<file path="src/rtl/ext_code_seq_param.sv">
// External-trigger code sequencer: a DEPTH-entry code table replayed one entry per trigger pulse.
// Define EXT_CODE_READBACK_EN to add the registered table read port (iRD_ADDR / oRD_DATA).
module ext_code_seq_param #(
    parameter int  CODE_W = 32,
    parameter int  DEPTH  = 16,
    localparam int IDX_W  = $clog2(DEPTH)
) (
    input  logic              iClk,
    input  logic              iRst_n,
    input  logic              iSET_CODE_FLAG,
    input  logic [CODE_W-1:0] iSET_CODE,
    input  logic              iSET_WADDR_FLAG,
    input  logic [IDX_W-1:0]  iSET_WADDR,
    input  logic              iSET_INDEX_FLAG,
    input  logic [IDX_W-1:0]  iSET_INDEX,
    input  logic              iSET_LEN_FLAG,
    input  logic [IDX_W:0]    iSET_LEN,
    input  logic              iLoop,
    input  logic              iTrigger,
    output logic [CODE_W-1:0] oCode,
    output logic [IDX_W-1:0]  oIndex,
    output logic              oActive,
    output logic              oDone,
    output logic              oCfgErr
`ifdef EXT_CODE_READBACK_EN
    ,
    input  logic [IDX_W-1:0]  iRD_ADDR,
    output logic [CODE_W-1:0] oRD_DATA
`endif
);

    localparam logic [IDX_W:0] LEN_MAX = (IDX_W+1)'(DEPTH);

    typedef enum logic [1:0] {S_IDLE, S_OUT, S_DONE} state_e;

    logic [CODE_W-1:0] table_q [DEPTH];
    logic [IDX_W-1:0]  wr_ptr_q, wr_ptr_d, wr_addr;
    logic [IDX_W:0]    len_q, len_d, new_len;
    logic [IDX_W-1:0]  index_q, index_d;
    state_e            state_q, state_d;
    logic [CODE_W-1:0] code_q, code_d;
    logic              active_q, active_d;
    logic              done_q, done_d;
    logic              cfg_err_q, cfg_err_d;
    logic              hold_q, hold_d;
    logic              trg_meta_q, trg_s_q, trg_d_q;
    logic              rise, fall;

    // Synchroniser and edge detector reset to "high seen" so a trigger held across reset is not a rise.
    always_ff @(posedge iClk or negedge iRst_n) begin
        if (!iRst_n) begin
            trg_meta_q <= 1'b1;
            trg_s_q    <= 1'b1;
            trg_d_q    <= 1'b1;
        end else begin
            // NOTE: non-blocking assignments make every flop sample the pre-edge value of its source.
            trg_meta_q <= iTrigger;
            trg_s_q    <= trg_meta_q;
            trg_d_q    <= trg_s_q;
        end
    end

    assign rise = trg_s_q & ~trg_d_q;
    assign fall = ~trg_s_q & trg_d_q;

    // A same-cycle address load redirects the write and the pointer continues after it.
    assign wr_addr = iSET_WADDR_FLAG ? iSET_WADDR : wr_ptr_q;

    always_comb begin
        wr_ptr_d = wr_ptr_q;
        if (iSET_CODE_FLAG) begin
            wr_ptr_d = wr_addr + IDX_W'(1);
        end else if (iSET_WADDR_FLAG) begin
            wr_ptr_d = iSET_WADDR;
        end
    end

    // NOTE: the table is reset explicitly because every entry must read as 0 after reset.
    always_ff @(posedge iClk or negedge iRst_n) begin
        if (!iRst_n) begin
            for (int i = 0; i < DEPTH; i++) begin
                table_q[i] <= '0;
            end
        end else if (iSET_CODE_FLAG) begin
            table_q[wr_addr] <= iSET_CODE;
        end
    end

    always_comb begin
        // NOTE: every next-state signal gets a default first so no path leaves a latch behind.
        new_len   = (iSET_LEN == '0 || iSET_LEN > LEN_MAX) ? LEN_MAX : iSET_LEN;
        state_d   = state_q;
        index_d   = index_q;
        code_d    = code_q;
        active_d  = active_q;
        done_d    = done_q;
        cfg_err_d = cfg_err_q;
        hold_d    = hold_q;
        len_d     = len_q;

        case (state_q)
            S_IDLE: begin
                if (rise) begin
                    state_d  = S_OUT;
                    code_d   = table_q[index_q];
                    active_d = 1'b1;
                end
            end
            S_OUT: begin
                if (fall) begin
                    state_d  = S_IDLE;
                    code_d   = '0;
                    active_d = 1'b0;
                    hold_d   = 1'b0;
                    if (!hold_q) begin
                        if (({1'b0, index_q} + (IDX_W+1)'(1)) < len_q) begin
                            index_d = index_q + IDX_W'(1);
                        end else if (iLoop) begin
                            index_d = '0;
                        end else begin
                            done_d  = 1'b1;
                            state_d = S_DONE;
                        end
                    end
                end
            end
            S_DONE: begin
                // Rises are ignored until the host reloads the play index.
            end
            default: state_d = S_IDLE;
        endcase

        // Host index load overrides the advance; a load during a pulse pins the index for its fall.
        if (iSET_INDEX_FLAG) begin
            if ({1'b0, iSET_INDEX} >= len_q) begin
                cfg_err_d = 1'b1;
            end else begin
                index_d = iSET_INDEX;
                done_d  = 1'b0;
                if (state_d == S_DONE) state_d = S_IDLE;
                if (state_d == S_OUT)  hold_d  = 1'b1;
            end
        end

        if (iSET_LEN_FLAG) begin
            len_d = new_len;
            if ({1'b0, index_d} >= new_len) index_d = '0;
        end
    end

    always_ff @(posedge iClk or negedge iRst_n) begin
        if (!iRst_n) begin
            state_q   <= S_IDLE;
            index_q   <= '0;
            code_q    <= '0;
            active_q  <= 1'b0;
            done_q    <= 1'b0;
            cfg_err_q <= 1'b0;
            hold_q    <= 1'b0;
            len_q     <= LEN_MAX;
            wr_ptr_q  <= '0;
        end else begin
            state_q   <= state_d;
            index_q   <= index_d;
            code_q    <= code_d;
            active_q  <= active_d;
            done_q    <= done_d;
            cfg_err_q <= cfg_err_d;
            hold_q    <= hold_d;
            len_q     <= len_d;
            wr_ptr_q  <= wr_ptr_d;
        end
    end

    assign oCode   = code_q;
    assign oIndex  = index_q;
    assign oActive = active_q;
    assign oDone   = done_q;
    assign oCfgErr = cfg_err_q;

`ifdef EXT_CODE_READBACK_EN
    logic [CODE_W-1:0] rd_data_q;

    always_ff @(posedge iClk or negedge iRst_n) begin
        if (!iRst_n) begin
            rd_data_q <= '0;
        end else begin
            rd_data_q <= table_q[iRD_ADDR];
        end
    end

    assign oRD_DATA = rd_data_q;
`endif

endmodule
</file>
<file path="config.mk">
export PLATFORM = asap7
export DESIGN_NAME = ext_code_seq_param
export DESIGN_NICKNAME = d
export VERILOG_FILES = /design/src/rtl/ext_code_seq_param.sv
export SDC_FILE = /design/constraint.sdc
export NUM_CORES = 1
export LEC_CHECK = 0
export BUFFER_PORTS_ARGS = -buffer_cell BUFx2_ASAP7_75t_R
export CAP_MARGIN = 20
export CORE_AREA = 3 3 30.6 30.8
export CORNER = WC
export DETAILED_ROUTE_END_ITERATION = 8
export DIE_AREA = 0 0 33.6 33.8
export GPL_ROUTABILITY_DRIVEN = 0
export HOLD_SLACK_MARGIN = 15.0
export PLACE_DENSITY = 0.78
export SYNTH_ARGS = -nofsm -noshare
export SYNTH_HDL_FRONTEND = slang
export SYNTH_SLANG_ARGS = --single-unit
</file>
<file path="constraint.sdc">
# times in ps, capacitances in fF
create_clock -name iClk -period 470 [get_ports iClk]
set_input_delay 23.5 -clock iClk [delete_from_list [all_inputs] [get_ports iClk]]
set_output_delay 23.5 -clock iClk [all_outputs]
set_load 0.5 [all_outputs]
</file>
<file path="asap7_excerpts/config.mk">
# Some lines of asap7/config.mk
# A value set with ?= is a default, which the design's own settings replace.
export DONT_USE_CELLS          = *x1p*_ASAP7* *xp*_ASAP7*
export DONT_USE_CELLS          += SDF* ICG*
export PLACE_DENSITY ?= 0.60
export MIN_ROUTING_LAYER       ?= M2
export MIN_CLK_ROUTING_LAYER   ?= M4
export MAX_ROUTING_LAYER       ?= M7
</file>
<file path="asap7_excerpts/tech.lef">
# Some lines of asap7/lef/asap7_tech_1x_201209.lef
LAYER M2
  TYPE ROUTING ;
  DIRECTION HORIZONTAL ;
  WIDTH 0.018 ;
  PITCH 0.045 0.036 ;
END M2
LAYER M3
  TYPE ROUTING ;
  DIRECTION VERTICAL ;
  PITCH 0.036 ;
  WIDTH 0.018 ;
END M3
LAYER M4
  TYPE ROUTING ;
  DIRECTION HORIZONTAL ;
  PITCH 0.048 ;
  WIDTH 0.024 ;
END M4
LAYER M5
  TYPE ROUTING ;
  DIRECTION VERTICAL ;
  PITCH 0.048 ;
  WIDTH 0.024 ;
END M5
LAYER M6
  TYPE ROUTING ;
  DIRECTION HORIZONTAL ;
  PITCH 0.064 ;
  WIDTH 0.032 ;
END M6
LAYER M7
  TYPE ROUTING ;
  DIRECTION VERTICAL ;
  PITCH 0.064 ;
  WIDTH 0.032 ;
  TYPE ROUTING ;
  DIRECTION VERTICAL ;
END M7
# Some lines of asap7/lef/asap7sc7p5t_28_R_1x_220121a.lef
SITE asap7sc7p5t
  CLASS CORE ;
  SIZE 0.054 BY 0.270 ;
END asap7sc7p5t
</file>
<file path="asap7_excerpts/setRC.tcl">
# Some lines of asap7/setRC.tcl
# kohm/um and fF/um, for estimates until the routed wires are extracted.
set_layer_rc -layer M2 -resistance 4.62311E-02 -capacitance 1.84542E-01
set_layer_rc -layer M3 -resistance 3.63251E-02 -capacitance 1.53955E-01
set_layer_rc -layer M4 -resistance 2.03083E-02 -capacitance 1.89434E-01
set_layer_rc -layer M5 -resistance 1.93005E-02 -capacitance 1.71593E-01
set_layer_rc -layer M6 -resistance 1.18619E-02 -capacitance 1.76146E-01
set_layer_rc -layer M7 -resistance 1.25311E-02 -capacitance 1.47030E-01
set_wire_rc -signal -resistance 3.23151E-02 -capacitance 1.73323E-01
set_wire_rc -clock -resistance 5.13971E-02 -capacitance 1.44549E-01
</file>
<file path="asap7_excerpts/cells.lib">
/* Parts of the Liberty data used for synthesis and timing (excerpt, values as in the source). It
   holds, for a selection of cell families, the type with the most total area after synthesis of the
   first run. It also covers part of the worst setup path after layout of the first run. Delay
   tables are given for some arcs of that path, cut to the rows and columns near its slews and
   loads. Of an arc's conditions, only those that set its delay on the path are kept. The other
   tables are samples, cut to their first index points. Units and nominal conditions, the same in
   each file, are given once. Other cells, attributes and tables are omitted. */
/* asap7/lib/NLDM/asap7sc7p5t_AO_RVT_SS_nldm_211120.lib.gz */
library (asap7sc7p5t_AO_RVT_SS_nldm_211120) {
  delay_model : table_lookup;
  capacitive_load_unit (1,ff);
  leakage_power_unit : "1pW";
  time_unit : "1ps";
  voltage_unit : "1V";
  nom_temperature : 100;
  nom_voltage : 0.63;
  operating_conditions (PVT_0P63V_100C) {
    process : 1;
    temperature : 100;
    voltage : 0.63;
  }
  lu_table_template (delay_template_7x7_x1) {
    variable_1 : input_net_transition;
    variable_2 : total_output_net_capacitance;
  }
  cell (AO21x1_ASAP7_75t_R) {
    area : 0.08748;
    leakage_power () {
      value : 1595.57;
    }
    pin (Y) {
      direction : output;
      function : "(A1 * A2) + (B)";
      timing () {
        related_pin : "B";
        timing_sense : positive_unate;
        timing_type : combinational;
        when : "(!A1 * A2)";
        cell_fall (delay_template_7x7_x1) {
          index_1 ("10, 20");
          index_2 ("0.72, 1.44, 2.88");
          values ( \
            "32.5565, 37.1781, 45.1118", \
            "34.9007, 39.5338, 47.4676" \
          );
        }
      }
    }
    pin (A1) {
      direction : input;
      capacitance : 0.514506;
    }
    pin (A2) {
      direction : input;
      capacitance : 0.528252;
    }
    pin (B) {
      direction : input;
      capacitance : 0.529141;
    }
  }
}
/* asap7/lib/NLDM/asap7sc7p5t_INVBUF_RVT_SS_nldm_220122.lib.gz */
library (asap7sc7p5t_INVBUF_RVT_SS_nldm_211120) {
  lu_table_template (delay_template_7x7_x1) {
    variable_1 : input_net_transition;
    variable_2 : total_output_net_capacitance;
  }
  cell (BUFx2_ASAP7_75t_R) {
    area : 0.0729;
    leakage_power () {
      value : 1885.9;
    }
    pin (Y) {
      direction : output;
      function : "A";
    }
    pin (A) {
      direction : input;
      capacitance : 0.5065;
    }
  }
  cell (BUFx3_ASAP7_75t_R) {
    area : 0.08748;
    pin (Y) {
      direction : output;
      function : "A";
      timing () {
        related_pin : "A";
        timing_sense : positive_unate;
        timing_type : combinational;
        cell_fall (delay_template_7x7_x1) {
          index_1 ("20, 40");
          index_2 ("1.44, 2.88, 5.76");
          values ( \
            "30.0864, 33.4763, 39.1304", \
            "37.0392, 40.4033, 46.0787" \
          );
        }
      }
    }
    pin (A) {
      direction : input;
      capacitance : 0.587707;
    }
  }
}
/* asap7/lib/NLDM/asap7sc7p5t_OA_RVT_SS_nldm_211120.lib.gz */
library (asap7sc7p5t_OA_RVT_SS_nldm_211120) {
  lu_table_template (delay_template_7x7_x1) {
    variable_1 : input_net_transition;
    variable_2 : total_output_net_capacitance;
  }
  cell (OA211x2_ASAP7_75t_R) {
    area : 0.11664;
    pin (Y) {
      direction : output;
      function : "(A1 * B * C) + (A2 * B * C)";
      timing () {
        related_pin : "B";
        timing_sense : positive_unate;
        timing_type : combinational;
        when : "(A1 * A2 * C)";
        cell_fall (delay_template_7x7_x1) {
          index_1 ("10, 20");
          index_2 ("1.44, 2.88, 5.76");
          values ( \
            "54.3689, 60.5942, 70.3764", \
            "57.5715, 63.7942, 73.5612" \
          );
        }
      }
    }
    pin (A1) {
      direction : input;
      capacitance : 0.452518;
    }
    pin (A2) {
      direction : input;
      capacitance : 0.481403;
    }
    pin (B) {
      direction : input;
      capacitance : 0.364942;
    }
    pin (C) {
      direction : input;
      capacitance : 0.375156;
    }
  }
}
/* asap7/lib/NLDM/asap7sc7p5t_SEQ_RVT_SS_nldm_220123.lib */
library (asap7sc7p5t_SEQ_RVT_SS_nldm_220123) {
  power_lut_template (passive_power_template_7x1) {
    variable_1 : input_transition_time;
  }
  cell (DFFASRHQNx1_ASAP7_75t_R) {
    area : 0.37908;
    leakage_power () {
      value : 4004.39;
    }
    pin (QN) {
      direction : output;
      function : "IQN";
    }
    pin (CLK) {
      direction : input;
      capacitance : 0.433982;
      internal_power () {
        when : "(!D * !RESETN * !SETN * !QN)";
        rise_power (passive_power_template_7x1) {
          index_1 ("5, 10, 20");
          values ( \
            "0.212268, 0.210696, 0.208206" \
          );
        }
      }
    }
    pin (D) {
      direction : input;
      capacitance : 0.527811;
    }
    pin (RESETN) {
      direction : input;
      capacitance : 0.704025;
    }
    pin (SETN) {
      direction : input;
      capacitance : 1.02641;
    }
    ff (IQN,IQNN) {
      clear : "!SETN";
      clocked_on : "CLK";
      next_state : "!D";
      preset : "!RESETN";
    }
  }
}
/* asap7/lib/NLDM/asap7sc7p5t_SIMPLE_RVT_SS_nldm_211120.lib.gz */
library (asap7sc7p5t_SIMPLE_RVT_SS_nldm_211120) {
  lu_table_template (delay_template_7x7_x1) {
    variable_1 : input_net_transition;
    variable_2 : total_output_net_capacitance;
  }
  cell (AND2x2_ASAP7_75t_R) {
    area : 0.08748;
    leakage_power () {
      value : 2258.46;
    }
    pin (Y) {
      direction : output;
      function : "(A * B)";
    }
    pin (A) {
      direction : input;
      capacitance : 0.447496;
    }
    pin (B) {
      direction : input;
      capacitance : 0.490388;
    }
  }
  cell (AND2x4_ASAP7_75t_R) {
    area : 0.1458;
    pin (Y) {
      direction : output;
      function : "(A * B)";
      timing () {
        related_pin : "A";
        timing_sense : positive_unate;
        timing_type : combinational;
        cell_fall (delay_template_7x7_x1) {
          index_1 ("40, 80");
          index_2 ("2.88, 5.76");
          values ( \
            "41.166, 45.7894", \
            "52.9337, 57.8123" \
          );
        }
      }
    }
    pin (A) {
      direction : input;
      capacitance : 0.952813;
    }
    pin (B) {
      direction : input;
      capacitance : 0.914873;
    }
  }
  cell (NOR2x1_ASAP7_75t_R) {
    area : 0.08748;
    leakage_power () {
      value : 1352.53;
    }
    pin (Y) {
      direction : output;
      function : "(!A * !B)";
    }
    pin (A) {
      direction : input;
      capacitance : 0.940205;
    }
    pin (B) {
      direction : input;
      capacitance : 0.955654;
    }
  }
  cell (OR3x1_ASAP7_75t_R) {
    area : 0.08748;
    pin (Y) {
      direction : output;
      function : "(A) + (B) + (C)";
      timing () {
        related_pin : "B";
        timing_sense : positive_unate;
        timing_type : combinational;
        cell_fall (delay_template_7x7_x1) {
          index_1 ("5, 10, 20, 40");
          index_2 ("0.72, 1.44");
          values ( \
            "42.4077, 47.9222", \
            "43.5176, 49.032", \
            "45.6194, 51.1394", \
            "49.9718, 55.5064" \
          );
        }
      }
    }
    pin (A) {
      direction : input;
      capacitance : 0.549179;
    }
    pin (B) {
      direction : input;
      capacitance : 0.510903;
    }
    pin (C) {
      direction : input;
      capacitance : 0.511424;
    }
  }
}
</file>
* Use of the excerpt's cells after synthesis of the first run *
instances and area
  cell                           count  area (um^2)
  DFFASRHQNx1                    566    214.559
  AO21x1                         727    63.598
  NOR2x1                         535    46.802
  AND2x2                         206    18.021
  BUFx2                          239    17.423
  OA211x2                        104    12.131
  OR3x1                          69     6.036
  BUFx3                          17     1.487
  types not in the excerpt (39)  526    48.376
  total                          2989   428.433

* Slew, load and delay along the final worst setup path of the first run *
Extracted parasitics: loads include the wires, and delays are computed at the effective capacitance, not at the whole load.

launch
  path type = flip-flop to flip-flop
  launch clock arrival = 131.2 ps

arc by arc
  cell         arc        edge in and out  input wire delay (ps)  slew at the input (ps)  output load (fF)  arc delay (ps)  output arrival (ps)
  DFFASRHQNx1  CLK to QN  rise to fall     0.0                    22.5                    2.58              107.2           238.4
  BUFx6f       A to Y     fall to fall     0.3                    57.6                    11.90             48.9            287.6
  BUFx3        A to Y     fall to fall     2.3                    30.4                    1.27              33.3            323.2
  BUFx6f       A to Y     fall to fall     0.1                    12.2                    2.24              25.3            348.6
  BUFx12f      A to Y     fall to fall     0.2                    11.0                    21.11             30.3            379.1
  AND2x4       A to Y     fall to fall     9.9                    42.7                    0.62              38.3            427.3
  AO21x1       B to Y     fall to fall     0.0                    10.8                    0.53              31.5            458.8
  OR2x2        B to Y     fall to fall     0.0                    13.9                    0.45              33.5            492.4
  OA211x2      B to Y     fall to fall     0.0                    16.2                    0.54              52.5            544.9
  OR3x1        B to Y     fall to fall     0.0                    20.0                    0.69              45.4            590.3
  AO21x1       A2 to Y    fall to fall     0.1                    21.2                    1.20              36.1            626.4
  OAI21x1      B to Y     fall to rise     0.0                    21.8                    0.59              12.9            639.4

end of the path
  data arrival time = 639.4 ps
  data required time = 563.0 ps
  path slack = -76.4 ps

==> results of run 1 <==
==> placed cells by master (no fill, tap or decap), drive strengths merged, types with 5 or more instances in the layout <==
| cell | count |
|---|---|
| OA211 | 104 |
| NAND2 | 81 |
| INV | 129 |
| XNOR2 | 5 |
| OAI21 | 55 |
| BUF | 554 |
| OAI22 | 17 |
| AO22 | 5 |
| DFFASRHQN | 566 |
| OA21 | 106 |
| AND2 | 206 |
| OR2 | 37 |
| AND3 | 55 |
| AO21 | 728 |
| OR3 | 69 |
| TIEHI | 566 |
| AOI21 | 5 |
| NOR2 | 535 |
==> cell type report <==
class	count	area, um2
clock inverters	8	0.642
inverters	121	5.47
tie cells	566	24.8
flip-flops and latches	566	215
fillers	3662	253
well taps	256	7.46
repair buffers	503	49.7
clock buffers	51	13.4
multi-input cells	2037	190
==> where the power goes <==
part	leakage (nW)	switching (mW)	internal (mW)
Combinational	3020	1.17	1.70
Sequential	1370	0.431	1.96
Clock	295	0.392	0.469
==> worst min-delay path, delay by kind of cell <==
family / cells / cell delay [ps]
buf+inv: 6 / 154
==> worst paths after layout <==
path / to / slack (ps)
setup / recovery: oCode[4]$_DFFE_PN0P_ / -76
hold / removal: trg_meta_q$_DFF_PN1_ / 21
setup reg to reg: oCode[4]$_DFFE_PN0P_ / -76
hold reg to reg: trg_s_q$_DFF_PN1_ / 64
max in group asynchronous: table_q[328]$_DFFE_PN0P_ / 342
min in group asynchronous: table_q[451]$_DFFE_PN0P_ / 22
==> timing repair <==
item                                    CTS  global route
hold endpoints to repair                624             0
hold buffers                            174             0
setup buffers                            16            23
cloned                                    9             6
pin swaps                                18            30
endpoints found under the setup margin   87           134
==> kinds of logic (layout without fill, tap and decap cells) <==
logic type               after synthesis  count (layout)  share of synthesized area
AO/OA/AOI/OAI                       1036            1036                      0.233
AND/OR/NAND/NOR                      992             992                      0.204
flip-flops                           566             566                      0.501
buffers and inverters                385             683                     0.0590
XOR/XNOR                               7               7                    0.00265
adder cells (fa/ha/maj)                2               2                   0.000613
other                                  1             566                   0.000102
==> sequential cells by signal (all words and copies together) (netlist names) <==
register,count
trg_d_q,1
hold_q,1
trg_s_q,1
oActive,1
oCode,32
wr_ptr_q,4
state_q,2
oIndex,4
trg_meta_q,1
len_q,5
oCfgErr,1
table_q,512
oDone,1
==> per-stage QoR <==
step	utilization	cell area [um2]	setup slack, ps
floorplan	-	455	-54.4
global placement	0.615	466	-64.0
detailed placement	0.615	466	-66.1
CTS	0.660	501	-64.4
global route	0.666	506	-85.9
finish	0.666	506	-76.4
==> layer usage <==
| metal | up-vias | part of all wire | global-route usage |
|---|---|---|---|
| M7 | - | 0 | 0 |
| M6 | 0 | 0.00019 | 0 |
| M5 | 2 | 0.017 | 0.0148 |
| M4 | 179 | 0.18 | 0.0312 |
| M3 | 2952 | 0.49 | 0.223 |
| M2 | 17300 | 0.31 | 0.267 |
| M1 | 11000 | - | - |
==> impl_metrics.csv, run 1 <==
group,metric,value,unit
status,status,"finished with violations",
status,violations,"negative setup slack",
sta,setup_viol,38,
synthesis,yosys-top-cells-area,"DFFASRHQNx1 (50%), AO21x1 (15%), NOR2x1 (11%)",
grt,grt_pass1_vias,28300,
setup_path,required,563,ps
finish,n_antenna_cell,0,
detailed_routing,drt_wl_total,10.7,mm
grt,grt_pass1_wl,16.1,mm
setup_path,worst_path_max_delay_cell,"DFFASRHQNx1",
sta,setup_slack,-76.4,ps
grt,grt_max_degree,70,
setup_path,cp.depth,11,
floorplan,die-area,0.00114,mm2
sta,min_period,546,ps
grt,grt_overflow,0,
setup_path,critPathKind,"register to register",
finish,nets,3882,
sta,grt_setup_unrepaired,"yes",
detailed_routing,m2Wirelength,3.38,mm
setup_path,critPathLaunch,"oIndex[0]$_DFF_PN0_",
synthesis,synth.most_common_cell,"AO21x1",
cts,cts_buffers,34,
floorplan,die_w,33.6,um
synthesis,synthesis.area,428,um2
finish,drive_gt1_frac,0.273,
placed_design,placement.io_buffers,91,
sta,max_slew.worst_pin.slew,206,ps
grt,grt_use_total,0.110,
cts,cts.sinks,566,
detailed_routing,drc_errors,0,
detailed_routing,dr_wl_m3,5.25,mm
sta,worst_hold_slack,20.7,ps
pwr,power_density,12100,mW/mm2
floorplan,core,758,um2
sta,min_period_over_period,1.16,
cts,cts_root_buf,"BUFx8",
synthesis,yosysSeqAreaShare,0.501,
synthesis,synth_warnings,1,
flow_run,maxCapViolCount,0,
floorplan,start_util,0.565,
detailed_routing,dr.first_iter.drc_count,885,
finish,area_delta_synth_final,18.0,%
synthesis,syn_area_per_cell,0.143,um2
setup_path,critPathMaxFanout,15,
cts,cts_buffer_depth,3,
synthesis,yosys.area.top_type_share,0.501,
cts,cts_tree,"built",
sta,slew_violations,0,
setup_path,worstPathArrival,639,ps
cts,cts.htree.levels,2,
cts,path_clk_slew,23,ps
placed_design,dp_hpwl,6.64,mm
synthesis,yosys_most_used_dff,"DFFASRHQNx1",
sta,finalClockSkew,13.8,ps
detailed_routing,routed_via_density,7.67,
setup_path,crit_buf_inv,4,
synthesis,ys_top_cells_by_count,"AO21x1 (727), DFFASRHQNx1 (566), NOR2x1 (535)",
detailed_routing,first_pass_iters,4,
sta,setup_tns,-2086,ps
min_path,hold_depth,6,
floorplan,die_h,33.8,um
sta,final_hold_viol_count,0,
detailed_routing,dr_wl_m4,1.91,mm
min_path,hold_path_class,"primary input to register",
cts,clk_latency,134,ps
pwr,leakagePower,4690,nW
detailed_routing,vias,31500,
synthesis,synth_top_cell_by_area,"DFFASRHQNx1",
synthesis,synth-seq-cells,566,
sta,fmax,1830,MHz
detailed_routing,ant_nets,0,
detailed_routing,wl_per_cell,2.61,um
synthesis,synth-async-reset-ratio,1.00,
synthesis,synthDistinctLibCells,47,
placed_design,dp_cells,3822,
pwr,peakVddDrop,4.84,mV
setup_path,cp_cell_sequence,"BUFx6f, BUFx3, BUFx6f, BUFx12f, AND2x4, AO21x1, OR2x2, OA211x2, OR3x1, AO21x1, OAI21x1",
min_path,hp-start,"iTrigger",
setup_path,endpoint_kind,"register",
synthesis,syn_inst,2989,
finish,finalNonFillerCells,4108,
setup_path,crit_family,"buffers and inverters",
setup_path,max_stage_delay,107,ps
setup_path,rr_worst_depth,11,
sta,slew_headroom,0.356,
floorplan,rows,102,
setup_path,cp-start-kind,"register",
pwr,power,6.12,mW
setup_path,r2r-start,"oIndex[0]$_DFF_PN0_",
floorplan,pin_count,92,
(Power assumes the default switching activity.)
==> run 2, diff against run 1 <==
CORE_AREA = 3 3 42.5 27   (was 3 3 30.6 30.8)
DIE_AREA = 0 0 45.5 30   (was 0 0 33.6 33.8)
PLACE_DENSITY = 0.66   (was 0.78)
==> run 2 against run 1 <==
Against the previous run:
- the run still ends with negative setup slack unresolved
- global-route usage shrank 1.7 points
- maximum frequency up 2.7%
- cell count rose by 1.0%
- total power decreased by 0.54%
- design area grew 1.2%
- worst hold slack better by 1.9 ps
- clock skew grew 7.2 ps
- die area up 20%
- clock power decreased by 2%
- non-clock buffer count grew 80
- critical path type unchanged
- largest cell class unchanged
- highest routed layer unchanged
==> impl_metrics.csv, run 2 (synthesis gave the netlist of run 1 again) <==
group,metric,value,unit
sta,setup_viol,38,
detailed_routing,wl_per_cell,2.64,um
finish,largest_reg_flops,512,
setup_path,critPathMaxFanout,6,
floorplan,core,938,um2
finish,finalNonFillerCells,4150,
grt,grt_max_degree,60,
setup_path,rr_worst_depth,8,
detailed_routing,dr.first_iter.drc_count,882,
finish,final_core_util,0.545,
placed_design,dp_cells,3838,
setup_path,cp-start-kind,"register",
finish,final_common_cell,"AO21x1",
pwr,seqPwrFrac,0.391,
placed_design,placement.io_buffers,91,
pwr,peakVddDrop,4.26,mV
cts,cts_buffer_depth,3,
flow_run,maxCapViolCount,0,
grt,grt_pass1_wl,16.2,mm
setup_path,cp.depth,8,
finish,filler_cell_count,4787,
setup_path,worst_path_max_delay_cell,"DFFASRHQNx1",
finish,n_antenna_cell,0,
status,status,"finished with violations",
setup_path,endpoint_kind,"register",
finish,area_delta_synth_final,19.4,%
setup_path,r2r-start,"len_q[1]$_DFFE_PN0P_",
sta,min_period,532,ps
sta,worst_hold_slack,22.6,ps
finish,multiInputGateArea,190,um2
grt,grt_overflow,0,
sta,fmax,1880,MHz
cts,clk_latency,156,ps
finish,drive_gt1_frac,0.288,
sta,finalClockSkew,21.0,ps
cts,cts_buffers,30,
pwr,swShare,0.325,
floorplan,start_util,0.457,
grt,grt_use_total,0.0925,
detailed_routing,drt_wl_total,11.0,mm
cts,cts.htree.levels,1,
cts,cts.sinks,566,
detailed_routing,first_pass_iters,4,
floorplan,pin_count,92,
detailed_routing,routed_via_density,7.63,
detailed_routing,dr_wl_m4,1.46,mm
sta,grt_setup_unrepaired,"yes",
cts,cts_tree,"built",
cts,cts_root_buf,"BUFx8",
pwr,p_int,4.10,mW
pwr,power_frac_comb,0.469,
setup_path,crit_top_cell,"OA211x2",
finish,nets,3958,
sta,setup_tns,-1532,ps
finish,final_cell_mix,"AO21x1 (725), DFFASRHQNx1 (566), TIEHIx1 (566), NOR2x1 (535), BUFx2 (402)",
floorplan,rows,88,
sta,min_period_over_period,1.13,
setup_path,cp-endpoint,"oIndex[0]$_DFF_PN0_",
cts,path_clk_slew,27,ps
placed_design,dp_hpwl,7.01,mm
sta,setup_slack,-62.0,ps
setup_path,ff2ff_setup_slack,-62,ps
setup_path,worstPathArrival,658,ps
setup_path,crit_buf_inv,0,
pwr,power_density,11900,mW/mm2
pwr,leakagePower,4930,nW
detailed_routing,drc_errors,0,
placed_design,dp_slack,-65.1,ps
setup_path,max_stage_delay,106,ps
sta,max_slew.worst_pin.slew,233,ps
sta,final_hold_viol_count,0,
setup_path,required,596,ps
finish,largest_register,"table_q",
setup_path,critPathLaunch,"len_q[1]$_DFFE_PN0P_",
setup_path,crit_family,"compound AO/OA/AOI/OAI gates",
detailed_routing,vias,31700,
pwr,p_switching,1.98,mW
setup_path,cp_cell_sequence,"OA211x2, OR4x1, AO21x2, OA211x2, AOI22x1, AO21x1, OA211x2, AO22x2",
detailed_routing,ant_nets,0,
pwr,p_clk_frac,0.139,
min_path,hold_path_class,"primary input to register",
sta,slew_headroom,0.271,
floorplan,die_h,30,um
status,violations,"negative setup slack",
setup_path,rr_endpoint,"oIndex[0]$_DFF_PN0_",
grt,grt_pass1_vias,26800,
detailed_routing,m2Wirelength,4.19,mm
finish,ff_latch_area,215,um2
floorplan,die-area,0.00137,mm2
detailed_routing,dr_wl_m3,5.11,mm
sta,slew_violations,0,
floorplan,die_w,45.5,um
setup_path,critPathKind,"register to register",
-- run 2: tightest hold or removal path, cell delays in order --
cell	delay, ps
BUFx2	24
BUFx2	28
BUFx2	28
BUFx2	52
AO21x1	43
-- run 2: area by class of cell --
class,count,share of cell area
multi-input combinational,2037,0.372
tap,221,0.0126
inverter,121,0.0107
sequential,566,0.420
tie,566,0.0484
timing repair buffer,583,0.110
clock inverter,7,0.00131
clock buffer,49,0.0248
-- run 2: power groups by stage --
| stage | registers, mW | clock network (mW) | logic [mW] |
|---|---|---|---|
| 2_1_floorplan | 2.33 | 0 | 2.30 |
| 3_3_place_gp | 2.40 | 0 | 2.60 |
| 3_5_place_dp | 2.39 | 0 | 2.62 |
| 4_1_cts | 2.38 | 0.849 | 2.77 |
| 5_1_grt | 2.41 | 0.883 | 2.99 |
| 6_report | 2.38 | 0.848 | 2.86 |
-- run 2: timing repair --
action                                  4_1_cts  5_1_grt
hold buffers                                216        1
hold endpoints to repair                   1045        1
endpoints found under the setup margin       46      111
cloned                                       12        6
pin swaps                                    15       33
setup buffers                                 9       12
-- run 2: worst min path at each step --
| stage | start | to | slack [ps] | depth (start not counted) |
|---|---|---|---|---|
| after floorplan | iRst_n | len_q[4]$_DFFE_PN1P_ | -19 | 0 |
| after global placement | iTrigger | trg_meta_q$_DFF_PN1_ | 31 | 1 |
| after detailed placement | iTrigger | trg_meta_q$_DFF_PN1_ | 31 | 1 |
| after CTS | iSET_CODE[2] | table_q[322]$_DFFE_PN0P_ | 16 | 5 |
| after global routing | iSET_CODE[1] | table_q[193]$_DFFE_PN0P_ | 17 | 5 |
| final | iSET_CODE[5] | table_q[165]$_DFFE_PN0P_ | 23 | 5 |
-- run 2: through the flow --
step,area [um2],total power [mW]
after floorplan,455,4.63
after global placement,471,5.00
after detailed placement,471,5.02
after CTS,506,6.00
after global routing,511,6.29
final,511,6.09
-- run 2: per-layer routing --
metal,share of wire,up-vias,global-route usage
M7,0,-,0
M6,0.000091,0,0
M5,0.019,6,0.0108
M4,0.13,166,0.0207
M3,0.47,2272,0.178
M2,0.38,18000,0.241
M1,-,11200,-
==> run 3, diff against run 2 <==
CTS_CLUSTER_SIZE = 28   (was default)
PLACE_DENSITY = 0.71   (was 0.66)
SKIP_LAST_GASP = 1   (was default)
==> run 3 against run 2 <==
Against the previous run:
- the run still ends with negative setup slack unresolved
- critical path depth unchanged
- core utilization is 0.42 points lower
- combinational power hardly changed
- flip-flop and latch count unchanged
- clock power is 5.3% lower
- count of clock-buffer cells in the layout fell by 9
- design area shrank 0.76%
- sequential share of layout area rose by 0.32 points
- setup slack lost 6.5 ps
- sequential power about the same
- global-route usage fell by 0.27 points
==> impl_metrics.csv, run 3 (synthesis gave the netlist of run 1 again) <==
group,metric,value,unit
status,status,"finished with violations",
status,violations,"negative setup slack",
pwr,swShare,0.329,
cts,cts.sinks,566,
finish,area_delta_synth_final,18.5,%
floorplan,pin_count,92,
setup_path,cp_cell_sequence,"BUFx3, AO21x1, AOI221x1, OA31x2, AOI211x1, AOI221x1, OA211x2, AO22x2",
setup_path,crit_top_cell,"AOI221x1",
finish,final_cell_mix,"AO21x1 (724), DFFASRHQNx1 (566), TIEHIx1 (566), NOR2x1 (535), BUFx2 (378)",
grt,grt_pass1_vias,26900,
pwr,p_int,4.04,mW
finish,largest_reg_flops,512,
sta,grt_setup_unrepaired,"yes",
sta,slew_violations,0,
cts,cts.htree.levels,1,
setup_path,endpoint_kind,"register",
setup_path,worst_path_max_delay_cell,"DFFASRHQNx1",
cts,path_clk_slew,28,ps
cts,clk_latency,156,ps
finish,final_area,508,um2
detailed_routing,dr.first_iter.drc_count,917,
setup_path,rr_worst_depth,8,
floorplan,core,938,um2
grt,grt_use_total,0.0897,
pwr,p_switching,1.99,mW
flow_run,maxCapViolCount,0,
floorplan,die_w,45.5,um
sta,max_slew.worst_pin.slew,259,ps
placed_design,dp_cells,3810,
finish,nets,3928,
pwr,power_density,11900,mW/mm2
finish,largest_register,"table_q",
placed_design,placement.io_buffers,91,
floorplan,die-area,0.00137,mm2
sta,setup_viol,67,
pwr,leakagePower,4840,nW
sta,fmax,1860,MHz
min_path,hold_path_class,"primary input to async pin",
placed_design,dp_hpwl,6.88,mm
cts,cts_buffer_depth,3,
pwr,seqPwrFrac,0.396,
pwr,p_clk_frac,0.133,
setup_path,r2r-start,"oIndex[1]$_DFF_PN0_",
grt,grt_pass1_wl,15.8,mm
detailed_routing,ant_nets,0,
setup_path,max_stage_delay,127,ps
sta,min_period_over_period,1.15,
sta,min_period,539,ps
finish,n_antenna_cell,0,
setup_path,rr_endpoint,"oIndex[3]$_DFF_PN0_",
finish,drive_gt1_frac,0.283,
floorplan,rows,88,
sta,finalClockSkew,21.8,ps
placed_design,placed_area,468,um2
finish,finalNonFillerCells,4118,
detailed_routing,routed_via_density,7.73,
pwr,peakVddDrop,4.79,mV
cts,cts_tree,"built",
detailed_routing,wl_per_cell,2.64,um
setup_path,critPathKind,"register to register",
setup_path,cp-start-kind,"register",
pwr,power_frac_comb,0.471,
detailed_routing,first_pass_iters,4,
finish,final_common_cell,"AO21x1",
sta,setup_tns,-1942,ps
grt,grt_max_degree,72,
sta,final_hold_viol_count,0,
setup_path,ff2ff_setup_slack,-69,ps
finish,final_core_util,0.541,
sta,setup_slack,-68.5,ps
sta,worst_hold_slack,20.2,ps
setup_path,critPathLaunch,"oIndex[1]$_DFF_PN0_",
grt,grt_overflow,0,
detailed_routing,drt_wl_total,10.9,mm
setup_path,required,596,ps
cts,cts_root_buf,"BUFx8",
sta,slew_headroom,0.190,
setup_path,worstPathArrival,664,ps
floorplan,die_h,30,um
setup_path,cp-endpoint,"oIndex[3]$_DFF_PN0_",
setup_path,critPathMaxFanout,6,
cts,cts_buffers,29,
detailed_routing,drc_errors,0,
detailed_routing,vias,31800,
floorplan,start_util,0.457,
==> run 3: cell type report <==
type                    instances  area (um2)
repair buffers                554        54.1
inverters                     121        5.53
multi-input cells            2037         190
clock buffers                  40        10.9
tie cells                     566        24.8
flip-flops and latches        566         215
clock inverters                13        1.47
fillers                      4618         430
well taps                     221        6.44
==> run 3: how the worst min path moves through the flow <==
stage                   from  depth (start not counted)                  endpoint  slack [ps]
6_report              iRst_n                          6      state_q[1]$_DFF_PN0_          20
5_1_grt         iSET_CODE[4]                          5  table_q[292]$_DFFE_PN0P_          16
4_1_cts        iSET_CODE[29]                          5   table_q[61]$_DFFE_PN0P_          15
3_5_place_dp        iTrigger                          1      trg_meta_q$_DFF_PN1_          31
3_3_place_gp        iTrigger                          1      trg_meta_q$_DFF_PN1_          31
2_1_floorplan         iRst_n                          0      len_q[4]$_DFFE_PN1P_         -19
==> run 3: worst max-delay path: cells and delay by family (launching register included) <==
family,cells,cell delay [ps]
AOI/OAI and AO/OA,7,330
DFF,1,127
buffers and inverters,1,53
==> run 3: metal layers <==
metal | part of all wire | wire length (um) | GRT usage
M3 | 0.46 | 4940 | 0.168
M7 | 0 | 0 | 0
M2 | 0.36 | 3960 | 0.240
M5 | 0.018 | 194 | 0.00999
M4 | 0.16 | 1760 | 0.0211
M6 | 0.00018 | 2 | 0
==> run 3: metrics by stage <==
stage	setup WS (ps)	power (mW)
after floorplan	-54.4	4.63
after CTS	-50.9	5.92
after detailed placement	-58.6	5.02
after global routing	-84.9	6.22
final	-68.5	6.03
after global placement	-51.9	5.00
==> run 3: power groups by stage <==
| stage | clock network, mW | registers [mW] | logic [mW] |
|---|---|---|---|
| 2_1_floorplan | 0 | 2.33 | 2.30 |
| 3_3_place_gp | 0 | 2.40 | 2.60 |
| 3_5_place_dp | 0 | 2.39 | 2.62 |
| 4_1_cts | 0.801 | 2.38 | 2.74 |
| 5_1_grt | 0.835 | 2.42 | 2.97 |
| 6_report | 0.803 | 2.39 | 2.84 |
==> run 3: what timing repair did <==
item	CTS	global route
hold buffers	199	1
setup buffers	14	19
pin swaps	8	9
gates cloned	7	16
setup endpoints to repair	82	219
gates resized for setup	57	111
hold endpoints to repair	972	3
